`src/rtl/dual_rail_value_extract.sv`:
```
// dual_rail_value_extract: dual-rail link receiver; decodes codewords to a valid/ready port and returns ack.
// ENC "TP" selects two-phase (transition per token); any other value selects four-phase return-to-zero.
// Define DR_EXTRACT_SYNC_EN to put a 2-flop synchroniser on every rail (adds 2 clk of latency).
module dual_rail_value_extract #(
    parameter ENC = "TP",
    parameter int WIDTH = 1
) (
    input  logic                   clk,
    input  logic                   rst,
    input  logic [WIDTH-1:0][1:0]  in,
    output logic                   ack,
    output logic [WIDTH-1:0]       data,
    output logic                   valid,
    input  logic                   ready,
    output logic                   err
);
    localparam int RAIL_NUM = 2;
    localparam bit TP = (ENC == "TP");

    typedef enum logic [1:0] {IDLE, HOLD, ACK} state_t;

    state_t                          state, state_nx;
    logic [WIDTH-1:0][RAIL_NUM-1:0]  r, t, ph, ph_nx;
    logic [WIDTH-1:0]                t1, t0, data_nx;
    logic                            ack_nx, valid_nx, err_nx;
    logic                            complete, illegal, spacer;

`ifdef DR_EXTRACT_SYNC_EN
    logic [WIDTH-1:0][RAIL_NUM-1:0]  s1, s2;
    // two-flop metastability guard on every rail
    always_ff @(posedge clk or negedge rst)
        if (!rst) begin
            s1 <= '0;
            s2 <= '0;
        end else begin
            s1 <= in;
            s2 <= s1;
        end
    assign r = s2;
`else
    assign r = in;
`endif

    // two-phase tokens are rail transitions relative to the last acknowledged rail levels
    assign t = TP ? (r ^ ph) : r;

    for (genvar i = 0; i < WIDTH; i++) begin : g_bit
        assign t1[i] = t[i][1];
        assign t0[i] = t[i][0];
    end

    assign complete = &(t1 ^ t0);
    assign illegal  = |(t1 & t0);
    assign spacer   = (r == '0);

    // handshake FSM: decode in IDLE, present in HOLD, acknowledge the link in ACK
    always_comb begin
        state_nx = state;
        ack_nx   = ack;
        data_nx  = data;
        valid_nx = valid;
        err_nx   = err;
        ph_nx    = ph;
        case (state)
            IDLE: begin
                if (illegal) begin
                    err_nx = 1'b1;
                end else if (complete) begin
                    data_nx  = t1;
                    valid_nx = 1'b1;
                    state_nx = HOLD;
                end
            end
            HOLD: begin
                if (ready) begin
                    valid_nx = 1'b0;
                    state_nx = ACK;
                    if (!TP) ack_nx = 1'b1;
                end
            end
            ACK: begin
                if (TP) begin
                    ph_nx    = r;
                    ack_nx   = ~ack;
                    state_nx = IDLE;
                end else begin
                    if (illegal) err_nx = 1'b1;
                    if (spacer) begin
                        ack_nx   = 1'b0;
                        state_nx = IDLE;
                    end
                end
            end
            default: state_nx = IDLE;
        endcase
    end

    // state and registered outputs
    always_ff @(posedge clk or negedge rst)
        if (!rst) begin
            state <= IDLE;
            ack   <= 1'b0;
            data  <= '0;
            valid <= 1'b0;
            err   <= 1'b0;
            ph    <= '0;
        end else begin
            state <= state_nx;
            ack   <= ack_nx;
            data  <= data_nx;
            valid <= valid_nx;
            err   <= err_nx;
            ph    <= ph_nx;
        end
endmodule
```
`config.mk`:
```
export PLATFORM = ihp-sg13g2
export DESIGN_NAME = dual_rail_value_extract
export DESIGN_NICKNAME = d
export VERILOG_FILES = /design/src/rtl/dual_rail_value_extract.sv
export SDC_FILE = /design/constraint.sdc
export NUM_CORES = 1
export LEC_CHECK = 0
export ABC_CLOCK_PERIOD_IN_PS = 1990
export BUFFER_PORTS_ARGS = -buffer_cell sg13g2_buf_2
export CAP_MARGIN = 20
export CORE_AREA = 20 20 83 86
export CTS_CLUSTER_DIAMETER = 40
export DETAILED_ROUTE_END_ITERATION = 10
export DIE_AREA = 0 0 103 106
export PLACE_DENSITY_LB_ADDON = 0.15
export SYNTH_ARGS = -nofsm -noshare
export SYNTH_HDL_FRONTEND = slang
export SYNTH_SLANG_ARGS = --single-unit
```
`constraint.sdc`:
```
create_clock -name clk -period 1.99 [get_ports clk]
set_clock_uncertainty 0.2 [all_clocks]
set_input_delay 0.199 -clock clk [delete_from_list [all_inputs] [get_ports clk]]
set_output_delay 0.199 -clock clk [all_outputs]
set_load 0.1 [all_outputs]
```
Yosys cells after proc, flatten, opt, wreduce, memory -nomap -nowiden:

Cells that the tools add are included.

* reduce and logical (&&, ||, !) cells: 6
* bitwise gates (word level): 5
* muxes and demuxes: 8
* equal/unequal tests: 5

Operators by type and width (count)
* 2-to-1 mux 2 bit: 3
* != test 2 bit, second input constant: 3
* AND reduction 3 bit: 2
* case mux 2 bit (2 select lines): 1
* AND reduction 4 bit: 1
* 2-to-1 mux 1 bit: 3
* == test 2 x 1 -> 1 bit, second input constant: 1
* == test 2 bit, second input constant: 1
* zero test 2 bit: 1
* inverter 1 bit: 2
* case mux 1 bit (2 select lines): 1
* AND reduction 2 bit: 1
* nonzero test 2 bit: 1
* bitwise XOR 2 bit: 1
* AND 1 bit: 1
* bitwise XOR 1 bit: 1

* register bits: 8
* output and inout bits: 4
* word-level logic and storage cells: 30
* input port bits: 5

Depth between registers and ports, before layout:

Gate-level depths: netlist of run 1.

* depth after elaboration: 5
* mapped depth: 3
* mapped depth without buffers: 3

Least setup slack after synthesis of run 1:

OpenSTA, ideal clock, no wires.

* path type: register to register
* from: register data (netlist name)
* to: register data
* arrival time: 0.628 ns
* required time: 1.660 ns
* slack: 1.032 ns
* period minus slack after synthesis: 0.958 ns
* library setup time: 0.130 ns
* buffers on the path: 0
* cell stages (with the launch flop): 3
* cells stage by stage: dfrbpq_1 o21ai_1 a22oi_1

RTL lines
* to (signal assigned): line 110 `data <= data_nx;`
* to (decl): line 12 `output logic [WIDTH-1:0] data,`

Worst setup path after layout of run 1:

* from: register data
* to: output port data

No word-level cell between the ends.

==> qor.csv, run 1 <==
stage;metric;value;unit
setup_path;Critical Path AT;0.58;ns
grt;number of global-route vias before repair;246;
route;WL/cell;24.73;um
timing;Final Cycle Share;48.96;%
route;Via Count;233;
timing;Slew HR;91.37;%
job;Max Cap Viol;0;
setup_path;reg2reg end;valid;
grt;busiest grt layer;Metal3;
setup_path;crit-path leading delay family;buffers and inverters;
synth;Mean Syn Cell Area;20.68;um2
timing;Final Max Tran Viols;0;
timing;RSZ-0062 raised after global routing;no;
pwr;Comb power frac;37.3;%
final_layout;nets;48;
route;vias per cell;5.683;
setup_path;flop2flop setup slack;1.06;ns
setup_path;crit path launch type;register;
pwr;sw frac;34.25;%
route;DR pass1 iterations;2;
pwr;P_leak;191.9;nW
setup_path;Critical Path RT;1.59;ns
route;final WL;1.014;mm
worst_hold_path;hold crit path type;in2reg;
grt;initial antenna violation count;0;
setup_path;crit-path max FO;3;
grt;Metal3 usage in global routing;3.094;%
setup_path;Setup CP Type;reg2out;
placement;Placer Congestion;0.4828;
final_layout;layout cell share with drive strength beyond 1;29.27;%
floorplan;DIE AREA;0.01092;mm2
synth;largest area contributor in the netlist;dfrbpq_1;
setup_path;Crit-path slowest cell;buf_2;
clock_tree;worst skew pair latency;0.15;ns
clock_tree;CTS tree;built;
timing;setup TNS;0;ns
final_layout;multi-input logic area;206.8;um2
setup_path;CP Buf/Inv Count;1;
setup_path;critical path startpoint;data;
floorplan;Die H;106;um
synth;Netlist cell types;14;
run_status;outcome;completed;
grt;Metal2 usage;2.483;%
synth;Ys Warns;1;
grt;Tot GR Track Use;1.426;%
synth;Mapped Nets;35;
grt;first-pass GRT wire length;1.490;mm
pwr;clock network power share;10.1;%
route;Remaining DRCs;0;
setup_path;crit-path cells;buf_2;
grt;gr ovfl total;0;
floorplan;core area;0.003774;mm2
route;initial DRC count;5;
placement;hpwl dp;823.1;um
pwr;Cell Int Power;0.0004118;W
final_layout;most frequent cells in the layout;buf_2, dfrbpq_1, inv_1, o21ai_1;
placement;dpl ws;0.9742;ns
synth;Yosys reg bits;8;
pwr;Power per Cell Area;869.9;mW/mm2
final_layout;Reg area;391.9;um2
final_layout;non-filler cells, final;41;
timing;PnR worst setup slack;1.016;ns
setup_path;WP depth;1;
setup_path;Critical Path Sink;data;
clock_tree;clock sink total;8;
final_layout;area delta synth->final;16.08;%
route;number of nets with antenna violations after routing;0;
grt;GRT Metal4 Usage;0;%
pwr;peak supply drop;0.007321;V
setup_path;Worst setup EP type;output pin;
final_layout;most common library cell in the layout ignoring fill and taps;buf_2;
timing;max-fanout violation count;0;
grt;largest net degree at the start of global routing;9;
timing;slew at the pin closest to its max-slew limit;0.2163;ns
timing;Fmax achieved;1.026;GHz
setup_path;Reg2Reg Depth;3;
timing;endpoints failing setup;0;
floorplan;row count;16;
final_layout;diodes inserted;0;
placement;Inst Count DP;38;
floorplan;Starting Density;16.44;%
clock_tree;deepest level of the CTS H-tree;1;
pwr;Reg power frac;52.6;%
setup_path;Reg-to-Reg Start;ph[1];
clock_tree;CTS Root Cell;buf_2;
clock_tree;post-cts resize count;0;
clock_tree;cts bufs inserted;3;
synth;Mapped Area;620.5;um2
placement;port buffer count;8;
floorplan;die width;103;um
synth;Seq/Total Area, Yosys;63.16;%
synth;Yosys top cell area share;63.16;%
final_layout;# fillers;277;
floorplan;IO Count;9;
clock_tree;Hold Buf Count CTS;0;
clock_tree;post-CTS setup buffer count;0;
setup_path;slowest stage delay, CP;0.22;ns
clock_tree;clock tree buffer depth;2;
floorplan;Tap Cells;0;
pwr;Net Sw Power;0.0002146;W
timing;hold slack;0.02162;ns
synth;Area contributors post-synth;dfrbpq_1, o21ai_1, xnor2_1, xor2_1, inv_1;
synth;synthesized instance count;30;
timing;min Tclk post-route;0.9744;ns
timing;final hold viol count;0;
clock_tree;Clock transition at path regs;0.05;ns
-- area by class of cell --
type	count	area share, %
multi-input combinational	18	28.72
inverter	4	3.023
sequential	8	54.41
timing repair buffer	8	10.08
clock buffer	3	3.778
-- cell families (layout without fill, tap and decap cells) --
| family | count (synthesis) | after routing | share of synthesized area, % |
|---|---|---|---|
| buf+inv | 4 | 15 | 3.509 |
| mux | 2 | 2 | 6.141 |
| simple gates | 5 | 5 | 6.726 |
| xor+xnor | 4 | 4 | 9.357 |
| flops | 8 | 8 | 63.16 |
| compound gates | 7 | 7 | 11.11 |
-- metal layers --
metal   wire (um)  share of wire (%)  up-vias
Metal1          -                  -      129
Metal4          0                  0        0
Metal3        560                 55        0
Metal5          0                  0        -
Metal2        453                 45      104
-- per-stage QoR --
| stage | total power [W] | utilization [%] | area, um2 |
|---|---|---|---|
| final | 0.0006266 | 19.09 | 720.3 |
| after global routing | 0.0006551 | 19.09 | 720.3 |
| after CTS | 0.0006366 | 19.09 | 720.3 |
| after detailed placement | 0.0005723 | 18.37 | 693.1 |
| after global placement | 0.0005733 | 18.37 | 693.1 |
| after floorplan | 0.0005227 | - | 620.5 |
-- worst min path at each step --
stage                     depth (start not counted)  start       end
final                                             3  ready  state[1]
after global routing                              3  ready  state[1]
after CTS                                         3  ready  state[1]
after global placement                            1    ack       ack
after floorplan                                   0    rst       ack
after detailed placement                          2    err       err
-- cell usage after synthesis --
master / count
nand2b_1: 2
xnor2_1: 2
nor2_1: 1
xor2_1: 2
mux2_2: 1
mux2_1: 1
a21o_1: 1
dfrbpq_1: 8
a22oi_1: 1
nand2_1: 1
a21oi_1: 1
or2_1: 1
inv_1: 4
o21ai_1: 4
-- registers in the layout (all words and copies together), names as in the netlist --
signal and cells:
data 1, err 1, ack 1, valid 1, state 2, ph 2
-- power by group through the flow --
stage / Combinational (W) / Sequential [W] / Clock, W
after floorplan: 0.000100 / 0.000422 / 0
after global placement: 0.000239 / 0.000334 / 0
after detailed placement: 0.000238 / 0.000334 / 0
after CTS: 0.000238 / 0.000331 / 0.0000674
after global routing: 0.000249 / 0.000335 / 0.0000712
final: 0.000234 / 0.000330 / 0.0000634
Note: power is estimated with default switching activity, not from simulation.
==> run 2: changes to the inputs <==
--- a/config.mk
+++ b/config.mk
@@ -5,7 +5,8 @@
 export SDC_FILE = /design/constraint.sdc
 export NUM_CORES = 1
 export LEC_CHECK = 0
-export ABC_CLOCK_PERIOD_IN_PS = 1990
+export ABC_AREA = 1
+export ABC_CLOCK_PERIOD_IN_PS = 950
 export BUFFER_PORTS_ARGS = -buffer_cell sg13g2_buf_2
 export CAP_MARGIN = 20
 export CORE_AREA = 20 20 83 86
==> constraint.sdc (replaced) <==
create_clock -name clk -period 0.95 [get_ports clk]
set_clock_uncertainty 0.2 [all_clocks]
set_input_delay 0.095 -clock clk [delete_from_list [all_inputs] [get_ports clk]]
set_output_delay 0.095 -clock clk [all_outputs]
set_load 0.1 [all_outputs]
==> run 2 against run 1 <==
Net effect:
- the run now ends with hold timing unresolved
- die area unchanged
- non-clock buffer count up 8
- via count up 12%
- largest power group unchanged
- utilization up 2.9 points
- routed wire length up 7.9%
- cell area up 15%
==> qor.csv, run 2 <==
stage;metric;value;unit
run_status;outcome;complete, but fails checks;
run_status;violations in the final reports;hold timing;
clock_tree;CTS Root Cell;buf_2;
final_layout;non-filler cells, final;51;
final_layout;most frequent cells in the layout;buf_2, buf_1, nand2_1, dfrbpq_1;
route;DR pass1 iterations;4;
setup_path;Crit-path slowest cell;dfrbpq_2;
floorplan;Tap Cells;0;
timing;final hold viol count;1;
job;Max Cap Viol;0;
route;Via Count;262;
setup_path;crit-path cells;xnor2_1 -> nand2_1 -> nand3_1 -> nand2_1 -> nand2_1;
pwr;peak supply drop;0.005211;V
synth;Seq/Total Area, Yosys;61.89;%
synth;synthesized instance count;31;
setup_path;Most common cell on crit path;nand2_1;
timing;hold slack;-0.05606;ns
timing;min Tclk post-route;0.8980;ns
placement;hpwl dp;828.4;um
timing;PnR worst setup slack;0.05200;ns
floorplan;row count;16;
placement;dpl ws;0.01563;ns
placement;Placer Congestion;0.4696;
final_layout;# fillers;275;
pwr;P_leak;186.5;nW
worst_hold_path;hold crit path type;in2reg;
setup_path;Critical Path AT;0.74;ns
floorplan;die width;103;um
timing;slew at the pin closest to its max-slew limit;0.2150;ns
synth;Area contributors post-synth;dfrbpq_1, xnor2_1, nand2_1, xor2_1, nand3_1;
setup_path;slowest stage delay, CP;0.20;ns
clock_tree;cts bufs inserted;3;
timing;max-fanout violation count;0;
synth;Post-synth top flop;dfrbpq_1;
timing;RSZ-0062 raised after global routing;yes;
final_layout;largest registers;ph (2), state (2);
timing;Slew HR;91.43;%
synth;Netlist cell types;12;
clock_tree;clock tree buffer depth;2;
route;number of nets with antenna violations after routing;0;
grt;number of global-route vias before repair;300;
final_layout;diodes inserted;0;
grt;initial antenna violation count;0;
setup_path;Setup CP Type;reg2reg;
synth;most frequent cell after synthesis;dfrbpq_1;
grt;gr ovfl total;0;
pwr;Power per Cell Area;1777;mW/mm2
setup_path;CP Buf/Inv Count;0;
route;vias per cell;5.137;
synth;Mapped Nets;36;
synth;Ys Warns;1;
floorplan;Starting Density;16.78;%
route;final WL;1.094;mm
final_layout;area delta synth->final;31.23;%
synth;Yosys top cell area share;61.89;%
floorplan;DIE AREA;0.01092;mm2
route;WL/cell;21.45;um
setup_path;crit path launch type;register;
setup_path;crit-path leading delay family;simple AND/OR/NAND/NOR gates;
synth;largest area contributor in the netlist;dfrbpq_1;
grt;largest net degree at the start of global routing;9;
synth;Commonest cells post-synth;dfrbpq_1, nand2_1, nand3_1, xnor2_1;
synth;Yosys reg bits;8;
clock_tree;Clock transition at path regs;0.05;ns
route;Remaining DRCs;0;
final_layout;nets;57;
placement;Inst Count DP;40;
final_layout;most common library cell in the layout ignoring fill and taps;buf_2;
placement;port buffer count;8;
timing;Fmax achieved;1.114;GHz
floorplan;Die H;106;um
setup_path;Critical Path RT;0.80;ns
timing;Final Max Tran Viols;0;
synth;Mean Syn Cell Area;20.43;um2
clock_tree;Hold Buf Count CTS;3;
timing;Final Cycle Share;94.53;%
clock_tree;clock sink total;8;
clock_tree;deepest level of the CTS H-tree;1;
timing;endpoints failing setup;0;
final_layout;layout cell share with drive strength beyond 1;31.37;%
clock_tree;CTS tree;built;
route;initial DRC count;10;
floorplan;IO Count;9;
synth;Mapped Area;633.2;um2
grt;Tot GR Track Use;1.522;%
clock_tree;worst skew pair latency;0.15;ns
floorplan;core area;0.003774;mm2
grt;first-pass GRT wire length;1.756;mm
setup_path;crit-path max FO;3;
setup_path;Worst setup EP type;register;
-- run 2: cell types whose count changed in the layout (fill, tap and decap cells not counted), moves of 2 or more --
cell | previous run | this run
dfrbpq_1 | 8 | 5
nand2_1 | 1 | 5
o21ai_1 | 4 | 1
dfrbpq_2 | 0 | 3
nor3_1 | 0 | 2
nand3_1 | 0 | 3
dlygate4sd3_1 | 0 | 3
inv_1 | 4 | 2
buf_1 | 0 | 6
-- run 2: timing repair --
action,CTS,global route
hold endpoints to repair,7,1
setup buffers,0,4
setup endpoints to repair,0,4
resized for setup,0,2
-- run 2: cell type report --
cell class                 instances  area [um2]  area share, %
sequential                         8       397.4          47.82
multi-input combinational         21       230.4          27.73
timing repair buffer              16       157.9          19.00
clock buffer                       4       34.47          4.148
inverter                           2       10.89          1.310
-- run 2: stage by stage --
stage | hold slack (ns) | area [um2] | power [W] | setup TNS, ns | util, %
2_1_floorplan | -0.007992 | 635.0 | 0.001169 | 0 | -
3_3_place_gp | 0.07537 | 714.9 | 0.001297 | 0 | 18.94
3_5_place_dp | 0.07608 | 714.9 | 0.001290 | 0 | 18.94
4_1_cts | -0.06343 | 798.3 | 0.001451 | 0 | 21.15
5_1_grt | -0.04694 | 831.0 | 0.001579 | -0.06556 | 22.02
6_report | -0.05606 | 831.0 | 0.001477 | 0 | 22.02
-- run 2: layer usage --
metal	vias to the layer above	global-route usage, %	routed length, um
Metal1	146	-	-
Metal2	116	3.862	623
Metal3	0	2.436	470
Metal4	0	0	0
Metal5	-	0	0
-- run 2: power breakdown --
part	internal [W]	switching, W
registers	0.000675	0.0000669
logic	0.000214	0.000372
clock network	0.0000742	0.0000742
total	0.000963	0.000514
-- run 2: worst paths after layout --
check	startpoint	to	slack [ns]	cells after the start
max	ph[1]	data	0.05	5
min	ready	state[0]	-0.06	3
max reg2reg	ph[1]	data	0.05	5
min reg2reg	ack	ack	0.09	1
max in group asynchronous	rst	ph[1]	0.16	2
min in group asynchronous	rst	valid	0.36	2
-- run 2: logic make-up after synthesis --
family | count (synthesis) | share of synthesized area (%)
simple gates | 13 | 17.48
flops | 8 | 61.89
xor+xnor | 5 | 11.46
mux | 2 | 6.017
buf+inv | 2 | 1.719
compound gates | 1 | 1.433
-- run 2: worst register-to-register path: cells and delay by family (launching register included) --
family	cells	stage delay (ns)
XOR/XNOR	1	0.10
flip-flops	1	0.20
AND/OR/NAND/NOR	4	0.29
==> run 3: changes to the inputs <==
--- a/config.mk
+++ b/config.mk
@@ -6,7 +6,7 @@
 export NUM_CORES = 1
 export LEC_CHECK = 0
 export ABC_AREA = 1
-export ABC_CLOCK_PERIOD_IN_PS = 950
+export ABC_CLOCK_PERIOD_IN_PS = 850
 export BUFFER_PORTS_ARGS = -buffer_cell sg13g2_buf_2
 export CAP_MARGIN = 20
 export CORE_AREA = 20 20 83 86
==> constraint.sdc (replaced) <==
create_clock -name clk -period 0.85 [get_ports clk]
set_clock_uncertainty 0.2 [all_clocks]
set_input_delay 0.085 -clock clk [delete_from_list [all_inputs] [get_ports clk]]
set_output_delay 0.085 -clock clk [all_outputs]
set_load 0.1 [all_outputs]
==> run 3 against run 2 <==
Net effect:
- the flow finishes with violations (hold timing, setup timing)
- total power grew 19%
- fmax is essentially flat
- combinational power grew 28%
- worst setup slack lost 0.10 ns
- critical path type unchanged
- largest cell class unchanged
- register-to-register slack lost 0.10 ns
- critical endpoint unchanged
==> qor.csv, run 3 (synthesis results as in run 2) <==
stage;metric;value;unit
route;final WL;1.171;mm
final_layout;most common library cell in the layout ignoring fill and taps;buf_1;
route;initial DRC count;3;
final_layout;nets;62;
grt;gr ovfl total;0;
floorplan;DIE AREA;0.01092;mm2
final_layout;final cell utilization of the core;23.65;%
pwr;peak supply drop;0.02043;V
grt;Tot GR Track Use;1.744;%
floorplan;row count;16;
clock_tree;Clock transition at path regs;0.05;ns
clock_tree;Hold Buf Count CTS;1;
setup_path;Setup CP Type;reg2reg;
timing;Slew HR;94.97;%
timing;RSZ-0062 raised after global routing;yes;
timing;max-fanout violation count;0;
route;number of nets with antenna violations after routing;0;
job;Max Cap Viol;0;
placement;port buffer count;8;
final_layout;multi-input logic area;248.6;um2
final_layout;most frequent cells in the layout;buf_1, dfrbpq_2, buf_2;
final_layout;layout cell share with drive strength beyond 1;45.45;%
final_layout;area delta synth->final;40.97;%
pwr;Comb power frac;42.5;%
setup_path;Critical Path RT;0.69;ns
pwr;Net Sw Power;0.0006110;W
timing;final hold viol count;1;
final_layout;Reg area;406.4;um2
timing;hold slack;-0.009986;ns
pwr;Cell Int Power;0.001153;W
pwr;P_leak;181.7;nW
floorplan;Tap Cells;0;
final_layout;diodes inserted;0;
pwr;clock network power share;8.7;%
grt;number of global-route vias before repair;327;
placement;Placer Congestion;0.4943;
clock_tree;worst skew pair latency;0.15;ns
route;wire length on Metal2;517;um
floorplan;die width;103;um
pwr;Reg power frac;48.8;%
final_layout;# fillers;277;
timing;min Tclk post-route;0.8982;ns
placement;hpwl dp;909.1;um
grt;initial antenna violation count;0;
route;Via Count;278;
clock_tree;deepest level of the CTS H-tree;1;
pwr;sw frac;34.64;%
timing;endpoints failing setup;3;
timing;slew at the pin closest to its max-slew limit;0.1262;ns
clock_tree;clock sink total;8;
pwr;Power per Cell Area;1976;mW/mm2
clock_tree;clock tree buffer depth;2;
timing;PnR worst setup slack;-0.04821;ns
floorplan;Die H;106;um
route;Metal3 WL post-DR;653;um
clock_tree;CTS Root Cell;buf_2;
floorplan;IO Count;9;
setup_path;Worst setup EP type;register;
timing;Final Max Tran Viols;0;
run_status;outcome;complete, but fails checks;
grt;first-pass GRT wire length;1.872;mm
route;WL Metal4;0;um
route;WL/cell;21.29;um
route;DR pass1 iterations;2;
floorplan;Starting Density;16.78;%
setup_path;crit-path max FO;3;
setup_path;Critical Path AT;0.74;ns
timing;Fmax achieved;1.113;GHz
timing;Final Cycle Share;105.7;%
setup_path;crit path launch type;register;
grt;largest net degree at the start of global routing;9;
final_layout;largest registers;ph (2), state (2);
floorplan;core area;0.003774;mm2
route;vias per cell;5.055;
clock_tree;cts bufs inserted;3;
route;Remaining DRCs;0;
worst_hold_path;hold crit path type;in2reg;
clock_tree;CTS tree;built;
run_status;violations in the final reports;hold timing, setup timing;
[run 3: routing by layer]
layer / up-vias / share of wire (%) / track usage (%)
Metal5: - / 0 / 0
Metal4: 0 / 0 / 0
Metal3: 0 / 56 / 3.621
Metal2: 123 / 44 / 3.264
Metal1: 155 / - / -
[run 3: repair_timing]
action                                 CTS  global route
setup endpoints to repair               10             8
pin swaps                                1             0
setup buffers                            2             0
endpoints found under the hold margin    9             2
resized for setup                        6             6
[run 3: worst paths after layout]
path | start | end | slack (ns) | depth (start not counted)
setup / recovery | ph[0] | data | -0.05 | 5
hold / removal | ready | state[0] | -0.01 | 4
setup reg to reg | ph[0] | data | -0.05 | 5
hold reg to reg | ack | ack | 0.08 | 1
max in group asynchronous | rst | ph[0] | 0.07 | 2
min in group asynchronous | rst | ph[1] | 0.35 | 2
[run 3: critical path, stage by stage, from the launching register on]
cell	delay [ns]
dfrbpq_2	0.20
xor2_1	0.10
nand2_1	0.05
nand3_1	0.13
nand2_1	0.06
nand2_1	0.05
[run 3: final cells by class]
type / instances / share of cell area, %
inverter: 2 / 1.423
multi-input combinational: 21 / 27.85
sequential: 8 / 45.53
timing repair buffer: 21 / 22.15
clock buffer: 3 / 3.049
[run 3: power by group through the flow]
stage / clock, W / combinational, W / sequential, W
floorplan: 0 / 0.000253 / 0.00106
global placement: 0 / 0.000691 / 0.000839
detailed placement: 0 / 0.000679 / 0.000843
CTS: 0.000160 / 0.000739 / 0.000844
global route: 0.000170 / 0.000822 / 0.000874
finish: 0.000153 / 0.000751 / 0.000860
[run 3: per-stage QoR]
step                power [W]  setup WS (ns)  instance area [um2]  cells  setup TNS [ns]
finish               0.001764       -0.04821                892.7     55        -0.08661
detailed placement   0.001521       -0.07012                785.6     49         -0.1607
CTS                  0.001743       -0.05542                869.1     55         -0.1965
global route         0.001866        -0.1245                892.7     55         -0.3415
global placement     0.001530       -0.05089                785.6     49         -0.1618
floorplan            0.001316       0.004052                640.5     31               0
